===== src/rtl/status_vector_scheduler.sv =====
// Purpose : in-order slot allocator / retirer over a DEPTH-entry status-valid vector, NREQ round-robin requesters.
// Latency : grant and tag combinational in the allocating cycle; slot completed in cycle N can retire in N+1 (alloc->retire min 2).
// Backpr. : no grant while full (registered count); retire_o and retire_* hold until retire_ready_i accepts.
//
// Ports:
//   clk_i / rsn_i                  clock (rising edge) / asynchronous active-low reset
//   req_i[NREQ]  -> gnt_o[NREQ]    level requests, one-hot grant; tag_o is the allocated slot (tail)
//   cmpl_i, cmpl_tag_i, cmpl_value_i   completion strobe writing the status value of a slot
//   retire_o / retire_ready_i      head slot valid and done / consumer accept
//   retire_tag_o, retire_id_o, retire_value_o   head slot index, owner and status value
//   full_o, empty_o, count_o       occupancy
//   err_o                          sticky: completion hit an invalid or already-done slot
module status_vector_scheduler #(
    parameter int DEPTH = 32,
    parameter int NREQ  = 4,
    localparam int TAG_W = $clog2(DEPTH),
    localparam int ID_W  = $clog2(NREQ)
) (
    input  logic              clk_i,
    input  logic              rsn_i,
    input  logic [NREQ-1:0]   req_i,
    output logic [NREQ-1:0]   gnt_o,
    output logic [TAG_W-1:0]  tag_o,
    input  logic              cmpl_i,
    input  logic [TAG_W-1:0]  cmpl_tag_i,
    input  logic              cmpl_value_i,
    output logic              retire_o,
    input  logic              retire_ready_i,
    output logic [TAG_W-1:0]  retire_tag_o,
    output logic [ID_W-1:0]   retire_id_o,
    output logic              retire_value_o,
    output logic              full_o,
    output logic              empty_o,
    output logic [TAG_W:0]    count_o,
    output logic              err_o
);

    typedef struct packed {
        logic            valid;
        logic            done;
        logic            value;
        logic [ID_W-1:0] owner;
    } slot_t;

    slot_t            slots [DEPTH];
    logic [TAG_W-1:0] head;
    logic [TAG_W-1:0] tail;
    logic [TAG_W:0]   count;
    logic [ID_W-1:0]  rr_ptr;
    logic             err;

    logic             full;
    logic             alloc;
    logic [ID_W-1:0]  gnt_id;
    logic [ID_W:0]    idx;
    logic             retire_fire;
    logic             cmpl_hit;
    logic [ID_W-1:0]  rr_next;

    assign full  = (count == (TAG_W+1)'(DEPTH));

    // Round-robin scan starting at rr_ptr. The sum is one bit wider than an id
    // so the modulo-NREQ wrap works for non-power-of-two NREQ as well.
    // Grants are gated by rsn_i so nothing is offered while reset is asserted.
    always_comb begin
        gnt_o  = '0;
        gnt_id = '0;
        alloc  = 1'b0;
        idx    = '0;
        for (int i = 0; i < NREQ; i++) begin
            idx = {1'b0, rr_ptr} + (ID_W+1)'(i);
            if (idx >= (ID_W+1)'(NREQ)) begin
                idx = idx - (ID_W+1)'(NREQ);
            end
            if (!alloc && rsn_i && !full && req_i[idx[ID_W-1:0]]) begin
                alloc                    = 1'b1;
                gnt_id                   = idx[ID_W-1:0];
                gnt_o[idx[ID_W-1:0]]     = 1'b1;
            end
        end
    end

    assign rr_next = (gnt_id == ID_W'(NREQ-1)) ? '0 : gnt_id + 1'b1;

    // A slot being allocated this cycle is still invalid in the registers, so
    // a completion aimed at it lands in the error branch.
    assign cmpl_hit    = slots[cmpl_tag_i].valid && !slots[cmpl_tag_i].done;
    assign retire_o    = slots[head].valid && slots[head].done;
    assign retire_fire = retire_o && retire_ready_i;

    // Allocation (tail), completion (valid, not-done slot) and retirement
    // (valid, done head) can never address the same slot in one cycle, so the
    // writes below do not collide.
    always_ff @(posedge clk_i or negedge rsn_i) begin
        if (!rsn_i) begin
            for (int i = 0; i < DEPTH; i++) begin
                slots[i] <= '0;
            end
            head   <= '0;
            tail   <= '0;
            count  <= '0;
            rr_ptr <= '0;
            err    <= 1'b0;
        end else begin
            if (alloc) begin
                slots[tail].valid <= 1'b1;
                slots[tail].done  <= 1'b0;
                slots[tail].value <= 1'b0;
                slots[tail].owner <= gnt_id;
                tail              <= tail + 1'b1;
                rr_ptr            <= rr_next;
            end
            if (cmpl_i) begin
                if (cmpl_hit) begin
                    slots[cmpl_tag_i].done  <= 1'b1;
                    slots[cmpl_tag_i].value <= cmpl_value_i;
                end else begin
                    err <= 1'b1;
                end
            end
            if (retire_fire) begin
                slots[head].valid <= 1'b0;
                head              <= head + 1'b1;
            end
            unique case ({alloc, retire_fire})
                2'b10:   count <= count + 1'b1;
                2'b01:   count <= count - 1'b1;
                default: count <= count;
            endcase
        end
    end

    assign tag_o          = tail;
    assign retire_tag_o   = head;
    assign retire_id_o    = slots[head].owner;
    assign retire_value_o = slots[head].value;
    assign full_o         = full;
    assign empty_o        = (count == '0);
    assign count_o        = count;
    assign err_o          = err;

endmodule

===== config.mk =====
export PLATFORM = asap7
export DESIGN_NAME = status_vector_scheduler
export DESIGN_NICKNAME = d
export VERILOG_FILES = /design/src/rtl/status_vector_scheduler.sv
export SDC_FILE = /design/constraint.sdc
export NUM_CORES = 1
export LEC_CHECK = 0
export BUFFER_PORTS_ARGS = -buffer_cell BUFx2_ASAP7_75t_R
export CELL_PAD_IN_SITES_DETAIL_PLACEMENT = 1
export CELL_PAD_IN_SITES_GLOBAL_PLACEMENT = 1
export CORE_MARGIN = 0.75
export CORE_UTILIZATION = 46
export CORNER = BC
export CTS_CLUSTER_DIAMETER = 25
export DETAILED_ROUTE_END_ITERATION = 12
export PLACE_DENSITY = 0.82
export SETUP_SLACK_MARGIN = 15.0
export SYNTH_ARGS = -nofsm -noshare
export SYNTH_HDL_FRONTEND = slang
export SYNTH_SLANG_ARGS = --single-unit

===== constraint.sdc =====
# times in ps, capacitances in fF
create_clock -name clk_i -period 670 [get_ports clk_i]
set_input_delay 67 -clock clk_i [delete_from_list [all_inputs] [get_ports clk_i]]
set_output_delay 67 -clock clk_i [all_outputs]
set_load 1 [all_outputs]

==> metrics.csv, run 1 <==
stage;metric;value;unit
power;power_density;13100;mW/mm^2
grt;grt_first_pass_wirelength;6580;um
sta;unrepaired_setup_endpoints_after_global_routing;false;
synth;postSynth.asyncResetShare;1.00;
power;total_leakage_power;92.5;nW
sta;hold_ws;12.0;ps
clock_tree;htreeDepth;4;
synth;synthesized_instance_count;1219;
sta;finalSetupViolations;0;
synth;synth_flop_cell;DFFASRHQNx1;
die;fp.dieW;20.4;um
detailed_routing;route.vias.total;12600;
place;port_buffers;40;
setup_path;timing.critical_path.from_type;register;
clock_tree;path_clk_slew;14;ps
final_layout;finish.net_count;1383;
synth;synth-compound-area-share;0.278;
setup_path;cp.arrival;431;ps
clock_tree;cts_sinks;179;
setup_path;cp_max_fo;44;
final_layout;area_added_between_synthesis_and_finish;8.25;%
clock_tree;cts.repair_timing.setup_buffer_count;0;
sta;layout_min_cycle_time;498;ps
sta;skew;4.66;ps
clock_tree;clock_tree.root_cell;BUFx4;
clock_tree;ctsHoldBuffers;0;
detailed_routing;detailed_router_iteration_count_before_antenna_repair;4;
worst_hold_path;timing.hold.worst.class;primary input to asynchronous set/reset pin;
detailed_routing;detail_route.drc_violations;0;
die;initial_utilization;0.467;
grt;globalRoute.totalOverflow;0;
sta;maxSlewViolCount;0;
detailed_routing;wl;4420;um
detailed_routing;vias_per_cell;8.32;
detailed_routing;route.m3.wl;2240;um
clock_tree;clock_path_buffers;2;
die;die_height;20.4;um
synth;synth_adder_area_share;0.00124;
sta;highest_clock_rate;2010;MHz
setup_path;r2r_slack;208;ps
power;ir_worst_vdd;4.01;mV
synth;synth.lib_cells_used.distinct;42;
sta;worst_pin_slew;188;ps
synth;yosys_warnings;1;
clock_tree;cts_tree;done;
sta;setup_tns;0;ps
synth;post_synth_most_frequent_cells;179 x DFFASRHQNx1, 155 x NAND2x1, 137 x INVx1;
final_layout;insertedDiodeCount;0;
place;detailed_place_hpwl;3070;um
synth;avgSynthCellArea;0.135;sq um
synth;mappedNetlistArea;165;sq um
synth;synth_comb_area_leader;compound AO/OA/AOI/OAI gates;
clock_tree;worst_skew_pair.late_latency;66;ps
setup_path;setup.worst_path.end_class;primary output;
detailed_routing;detailroute.wirelength.m4;545;um
flow_run;cap_viol_max_count;0;
final_layout;final_layout_size_suffix_gt1_frac;0.230;
detailed_routing;wl_per_cell;2.91;um
die;std_cell_rows;69;
grt;grt_pass1_vias;11200;
place;gpl.final_weighted_congestion;0.597;
clock_tree;cts_buf_count;17;
detailed_routing;first_iter_violations;411;
die;die_area;417;sq um
synth;synth_seq_cells;179;
detailed_routing;remaining_antenna_violation_count;0;
sta;final_critical_path_share_of_the_clock_period;0.744;
die;ioPinCount;41;
synth;yosysMostFrequentCell;DFFASRHQNx1;
setup_path;criticalPathCategory;register to primary output;
detailed_routing;drt-m2-wl;1580;um
synth;post-synth-top-area-fraction;0.412;
sta;worst_slew_margin_rel;0.412;
synth;yosysSeqAreaShare;0.412;
synth;synthSimpleGateAreaFrac;0.207;
synth;synth_top_area_cell;DFFASRHQNx1;
grt;globalRouteTotalUtil;0.129;
synth;synth_area_leaders;DFFASRHQNx1 41%, NAND2x1 8.2%, OA211x2 7.9%;
setup_path;worst-r2r-cell-count;12;
grt;grt_start_max_net_pins;97;
setup_path;required_time_at_the_endpoint_of_the_critical_path;603;ps
run_status;run_status;complete, no violations;
sta;finalHoldViolCount;0;
die;fp.coreArea;352;sq um
synth;xor_xnor_share_of_the_synthesized_area;0.0146;
clock_tree;cts-resized-gates;0;
==> final cells by class <==
type,count,area [sq um]
Fill cell,2423,174
Clock buffer,21,4.14
Inverter,140,6.18
Timing Repair Buffer,49,3.91
Tap cell,138,4.02
Tie cell,179,7.83
Multi-Input combinational cell,802,82.4
Sequential cell,179,67.9
Clock inverter,11,1.74
==> sequential cells by signal, summed over array words and instances, names as in the netlist <==
register	cells
retire_tag_o	5
err_o	1
tag_o	5
slots	160
rr_ptr	2
count_o	6
==> worst max-delay path, cell delays in order (launching register included) <==
cell and delay (ps):
DFFASRHQNx1 40, BUFx3 42, INVx1 62, BUFx3 41, OA211x2 37, AO21x1 16, AO32x1 25, OR4x1 52
AND2x2 30, BUFx2 15
==> cells in the final DEF (no fill, tap or decap), types with 3 or more instances in the layout <==
cell type      n
BUFx10        16
BUFx2         40
NOR2x1        38
NAND2x1      155
AOI21x1       39
INVx1        137
INVx3          3
XNOR2x2       14
OA21x2        47
AOI22x1       30
OR4x1          7
AO22x1         4
AO32x1        30
TIEHIx1      179
INVx4          3
AO21x2         4
AOI211x1       7
AND2x2        42
BUFx12         3
DFFASRHQNx1  179
OA211x2      111
BUFx3          6
OAI21x1       19
AO21x1       103
OR3x1         28
AO211x2        4
BUFx6f         3
INVx5          3
AND4x1         5
AND3x1        94
AND5x1         4
==> report_power, final <==
part	internal, mW	switching [mW]	total [mW]
logic	0.554	0.642	1.20
registers	0.620	0.166	0.787
clock network	0.185	0.172	0.357
==> cell families (layout without fill, tap and decap cells) <==
kind of cell | count (synthesis) | count (layout)
AOI/OAI and AO/OA | 404 | 404
and+or+nand+nor | 382 | 382
buffers and inverters | 237 | 221
DFF | 179 | 179
xor gates and xnor gates | 15 | 15
adders and majority gates | 1 | 1
other | 1 | 179
==> layer usage <==
metal	vias up	part of all wire	GRT usage
M6	0	0	0
M7	-	0	0
M4	55	0.12	0.0279
M3	970	0.51	0.266
M5	0	0.012	0.0166
M2	7263	0.36	0.318
M1	4344	-	-
==> final timing paths <==
| path | endpoint | start |
|---|---|---|
| max in group asynchronous | slots[55] | rsn_i |
| setup / recovery | retire_o | retire_tag_o[0] |
| hold / removal | slots[97] | rsn_i |
| min in group clk_i | err_o | cmpl_i |
| hold reg to reg | slots[39] | slots[39] |
| setup reg to reg | count_o[4] | retire_tag_o[0] |
==> per-stage QoR <==
step	worst slack, ps	util	std cells	power, mW	area, sq um
4_1_cts	172	0.506	1519	2.33	178
6_report	172	0.506	1519	2.34	178
2_1_floorplan	352	-	1397	1.82	172
3_3_place_gp	210	0.489	1487	1.96	172
3_5_place_dp	207	0.489	1487	1.98	172
5_1_grt	158	0.506	1519	2.41	178
No activity file was read; power rests on OpenSTA's default activity.
==> run 2: changes to the inputs <==
Clock period 670 ps to 510 ps, I/O delays scaled along.
==> metrics.csv, run 2 (same netlist as run 1, synthesis figures left out) <==
stage;metric;value;unit
run_status;run_status;complete, no violations;
clock_tree;cts_buf_count;17;
setup_path;worst_path_largest_cell_delay;67;ps
final_layout;insertedDiodeCount;0;
power;power_frac_clock;0.155;
clock_tree;cts_sinks;179;
place;gpl.final_weighted_congestion;0.597;
setup_path;cp_max_fo;36;
final_layout;layout.filler_cells;2365;
sta;unrepaired_setup_endpoints_after_global_routing;false;
grt;globalRouteTotalUtil;0.131;
sta;skew;6.26;ps
detailed_routing;detailed_router_iteration_count_before_antenna_repair;4;
die;die_area;417;sq um
setup_path;timing.critical_path.from_type;register;
setup_path;worst_r2r_startpoint;retire_tag_o[1];
detailed_routing;drt-m2-wl;1580;um
final_layout;final_layout_size_suffix_gt1_frac;0.236;
die;fp.coreArea;352;sq um
setup_path;required_time_at_the_endpoint_of_the_critical_path;459;ps
die;std_cell_rows;69;
sta;layout_min_cycle_time;444;ps
setup_path;startpoint;rr_ptr[1];
grt;grt_first_pass_wirelength;6650;um
grt;grt_pass1_vias;11300;
power;total_leakage_power;93.7;nW
final_layout;instances_no_fill;1529;
setup_path;worst-r2r-cell-count;12;
sta;finalHoldViolCount;0;
die;die_height;20.4;um
die;initial_utilization;0.467;
final_layout;finish.net_count;1394;
setup_path;worst_path_cell_trace;INVx1 > AO211x2 > AO221x1 > AND4x1 > OAI21x1 > OA21x2 > AND2x2 > BUFx2;
worst_hold_path;timing.hold.worst.class;primary input to asynchronous set/reset pin;
final_layout;flip_flop_count_of_the_largest_register_all_copies_and_words_added;160;
final_layout;area_added_between_synthesis_and_finish;8.71;%
detailed_routing;route.m3.wl;2300;um
clock_tree;cts_tree;done;
detailed_routing;detailroute.wirelength.m4;524;um
detailed_routing;wl;4490;um
sta;final_critical_path_share_of_the_clock_period;0.871;
clock_tree;worst_skew_pair.late_latency;67;ps
final_layout;registers.top_by_ff_count;slots;
setup_path;setup.worst_path.end_class;primary output;
detailed_routing;detail_route.drc_violations;0;
setup_path;r2r_slack;95;ps
grt;grt_start_max_net_pins;95;
detailed_routing;remaining_antenna_violation_count;0;
place;numPlacedInstances;1497;
clock_tree;path_clk_slew;13;ps
power;p_sw;1.29;mW
clock_tree;ctsHoldBuffers;1;
power;internal_power;1.83;mW
sta;maxSlewViolCount;0;
place;detailed_place_hpwl;3110;um
place;port_buffers;40;
clock_tree;htreeDepth;4;
die;ioPinCount;41;
setup_path;cpMaxStageDelayCell;DFFASRHQNx1;
clock_tree;cts.repair_timing.setup_buffer_count;0;
detailed_routing;vias_per_cell;8.41;
setup_path;criticalPathCategory;register to primary output;
detailed_routing;first_iter_violations;389;
sta;worst_pin_slew;210;ps
detailed_routing;wl_per_cell;2.93;um
clock_tree;cts-resized-gates;0;
setup_path;cp.arrival;393;ps
sta;setup_tns;0;ps
power;power.switching_fraction;0.413;
die;fp.dieW;20.4;um
setup_path;endpoint;gnt_o[1];
flow_run;cap_viol_max_count;0;
sta;finalSetupViolations;0;
clock_tree;clock_path_buffers;2;
final_layout;leading_cell_types_in_the_layout_fill_and_taps_excluded;179 x DFFASRHQNx1, 179 x TIEHIx1, 155 x NAND2x1;
sta;worst_slew_margin_rel;0.343;
clock_tree;clock_tree.root_cell;BUFx4;
power;power.combinational.fraction;0.515;
power;sequentialPowerShare;0.330;
setup_path;worst_r2r_endpoint;count_o[4];
power;power_density;17500;mW/mm^2
power;ir_worst_vdd;4.29;mV
grt;globalRoute.totalOverflow;0;
detailed_routing;route.vias.total;12900;
sta;highest_clock_rate;2250;MHz
## run 2: worst min-delay path by stage
stage | startpoint | endpoint | slack, ps | cells after the start
final | rsn_i | slots[140] | 7 | 2
after global routing | rsn_i | slots[140] | 7 | 2
after CTS | rsn_i | slots[140] | 9 | 2
after detailed placement | slots[19] | slots[19] | 39 | 1
after global placement | slots[26] | slots[26] | 38 | 1
after floorplan | rsn_i | count_o[0] | 34 | 0
## run 2: worst max-delay path, delay by kind of cell (launching register included)
family	cells	cell delay, ps
AOI/OAI and AO/OA	4	117
buffers and inverters	2	67
and+or+nand+nor	2	66
DFF	1	67
## run 2: metal layers
layer	vias up	track usage	part of all wire
M1	4365	-	-
M2	7478	0.319	0.35
M3	943	0.278	0.51
M4	68	0.0214	0.12
M5	0	0.0209	0.017
M6	0	0	0
M7	-	0	0
## run 2: power groups by stage
stage          Combinational [mW]  Clock [mW]  Sequential, mW
2_1_floorplan                1.40           0           0.991
3_3_place_gp                 1.58           0            1.04
3_5_place_dp                 1.59           0            1.04
4_1_cts                      1.60       0.484            1.03
5_1_grt                      1.67       0.500            1.04
6_report                     1.61       0.483            1.03
## run 2: layout make-up
type / instances / area [sq um] / area share
clock inverter: 5 / 0.423 / 0.00236
inverter: 140 / 6.18 / 0.0346
clock buffer: 26 / 5.03 / 0.0281
tap: 138 / 4.02 / 0.0225
tie: 179 / 7.83 / 0.0438
multi-input combinational: 802 / 82.4 / 0.461
timing repair buffer: 60 / 5.09 / 0.0284
sequential: 179 / 67.9 / 0.379
## run 2: per-stage QoR
stage	utilization	hold slack, ps	worst slack (ps)	total power [mW]	area [sq um]
5_1_grt	0.508	6.57	51.1	3.21	179
2_1_floorplan	-	34.1	195	2.40	172
3_5_place_dp	0.492	38.6	110	2.64	173
3_3_place_gp	0.492	37.9	115	2.61	173
4_1_cts	0.508	8.53	65.1	3.11	179
6_report	0.508	7.30	65.6	3.12	179
==> run 3: changes to the inputs <==
==> constraint.sdc (replaced) <==
# times in ps, capacitances in fF
create_clock -name clk_i -period 510 [get_ports clk_i]
set_input_delay 102 -clock clk_i [delete_from_list [all_inputs] [get_ports clk_i]]
set_output_delay 102 -clock clk_i [all_outputs]
set_load 1 [all_outputs]
==> metrics.csv, run 3 (same netlist as run 1, synthesis figures left out) <==
stage;metric;value;unit
run_status;run_status;complete, no violations;
sta;worst_pin_slew;301;ps
detailed_routing;wl;4370;um
sta;setup_tns;0;ps
final_layout;final_layout_size_suffix_gt1_frac;0.236;
die;initial_utilization;0.467;
die;ioPinCount;41;
setup_path;required_time_at_the_endpoint_of_the_critical_path;408;ps
worst_hold_path;hold_end;slots[39];
place;detailed_place_hpwl;3150;um
final_layout;insertedDiodeCount;0;
setup_path;r2r_slack;105;ps
clock_tree;worst_skew_pair.late_latency;66;ps
final_layout;finalInstanceArea;178;sq um
final_layout;finalCoreUtilization;0.506;
setup_path;worst_r2r_startpoint;retire_tag_o[0];
sta;final_critical_path_share_of_the_clock_period;0.929;
detailed_routing;first_iter_violations;390;
setup_path;cpMaxStageDelayCell;INVx1;
detailed_routing;remaining_antenna_violation_count;0;
clock_tree;clock_tree.root_cell;BUFx4;
worst_hold_path;hold-path-cell-count;1;
clock_tree;cts_tree;done;
detailed_routing;detail_route.drc_violations;0;
power;ir_worst_vdd;4.91;mV
setup_path;cp_max_fo;65;
flow_run;cap_viol_max_count;0;
setup_path;critical_path.most_common_cell;OA211x2;
clock_tree;clock_path_buffers;2;
clock_tree;cts_buf_count;17;
die;die_height;20.4;um
power;total_leakage_power;93.0;nW
sta;finalHoldViolCount;0;
sta;worst_slew_margin_rel;0.0591;
final_layout;flip_flop_count_of_the_largest_register_all_copies_and_words_added;160;
detailed_routing;drt-m2-wl;1520;um
sta;skew;6.22;ps
clock_tree;cts-resized-gates;0;
grt;grt_first_pass_wirelength;6490;um
die;fp.dieW;20.4;um
setup_path;worst_path_largest_cell_delay;55;ps
setup_path;worst_path_cell_trace;BUFx6f > INVx1 > NAND2x1 > OA211x2 > OR3x1 > OA211x2 > OA21x2 > AO21x1 > BUFx2;
final_layout;leading_cell_types_in_the_layout_fill_and_taps_excluded;179 x DFFASRHQNx1, 179 x TIEHIx1, 155 x NAND2x1;
place;numPlacedInstances;1498;
place;placement.cell_area;173;sq um
worst_hold_path;hold_wc_startpoint;slots[39];
detailed_routing;route.m3.wl;2240;um
die;fp.coreArea;352;sq um
setup_path;cpLargestDelayFamily;buffers and inverters;
clock_tree;cts_sinks;179;
detailed_routing;detailed_router_iteration_count_before_antenna_repair;4;
grt;grt_start_max_net_pins;109;
sta;highest_clock_rate;2110;MHz
place;place_ws;71.5;ps
setup_path;worst_r2r_endpoint;count_o[4];
grt;globalRouteTotalUtil;0.127;
sta;layout_min_cycle_time;474;ps
setup_path;setup.worst_path.end_class;primary output;
grt;grt_pass1_vias;11200;
sta;maxSlewViolCount;0;
power;power_density;17200;mW/mm^2
setup_path;cp.arrival;372;ps
die;std_cell_rows;69;
sta;final.setup.worst_slack;36.0;ps
detailed_routing;vias_per_cell;8.28;
grt;globalRoute.totalOverflow;0;
detailed_routing;route.vias.total;12700;
clock_tree;htreeDepth;4;
die;die_area;417;sq um
setup_path;cp.buffers_inverters;3;
place;port_buffers;40;
clock_tree;path_clk_slew;15;ps
final_layout;area_added_between_synthesis_and_finish;8.31;%
place;gpl.final_weighted_congestion;0.597;
final_layout;instances_no_fill;1530;
setup_path;worst-r2r-cell-count;10;
final_layout;registers.top_by_ff_count;slots;
sta;finalSetupViolations;0;
sta;unrepaired_setup_endpoints_after_global_routing;false;
setup_path;timing.critical_path.from_type;register;
worst_hold_path;timing.hold.worst.class;register to register;
final_layout;finish.net_count;1394;
clock_tree;cts.repair_timing.setup_buffer_count;0;
clock_tree;ctsHoldBuffers;0;
setup_path;criticalPathCategory;register to primary output;
detailed_routing;wl_per_cell;2.86;um
detailed_routing;detailroute.wirelength.m4;544;um
==> run 3: cell count changes in the layout (fill, tap and decap cells not counted) <==
cell | before | now
INVx5 | 2 | 4
BUFx2 | 42 | 41
BUFx12 | 5 | 1
INVx3 | 4 | 6
BUFx6f | 7 | 4
BUFx3 | 12 | 16
INVx4 | 0 | 1
==> run 3: worst max path at each step <==
stage | start | end | slack, ps | cells past startpoint
detailed placement | cmpl_tag_i[0] | slots[97] | 71 | 10
finish | retire_tag_o[1] | retire_value_o | 36 | 9
floorplan | req_i[2] | gnt_o[3] | 131 | 10
CTS | retire_tag_o[0] | retire_o | 41 | 7
global placement | cmpl_tag_i[0] | slots[37] | 78 | 10
global route | retire_tag_o[0] | retire_o | 26 | 7
==> run 3: cell type report <==
cell class                 count  area, sq um
clock buffer                  22         4.10
clock inverter                10        0.860
fill                        2355          174
inverter                     140         6.18
multi-input combinational    802         82.4
sequential                   179         67.9
tap                          138         4.02
tie                          179         7.83
timing repair buffer          60         4.93
==> run 3: per-layer routing <==
layer,share of wire,GRT usage,vias to the layer above
M7,0,0,-
M2,0.35,0.300,7335
M5,0.016,0.0206,0
M1,-,-,4366
M6,0,0,0
M4,0.12,0.0326,59
M3,0.51,0.267,903
==> run 3: per-stage QoR <==
step / hold WS [ps] / total power [mW]
2_1_floorplan: 36.9 / 2.40
3_3_place_gp: 38.2 / 2.60
3_5_place_dp: 38.4 / 2.62
4_1_cts: 38.6 / 3.06
5_1_grt: 39.8 / 3.16
6_report: 38.6 / 3.07
==> run 3: power breakdown <==
group / internal (mW) / switching [mW] / leakage [nW]
sequential: 0.816 / 0.211 / 21.2
combinational: 0.738 / 0.861 / 67.4
clock: 0.233 / 0.211 / 4.46
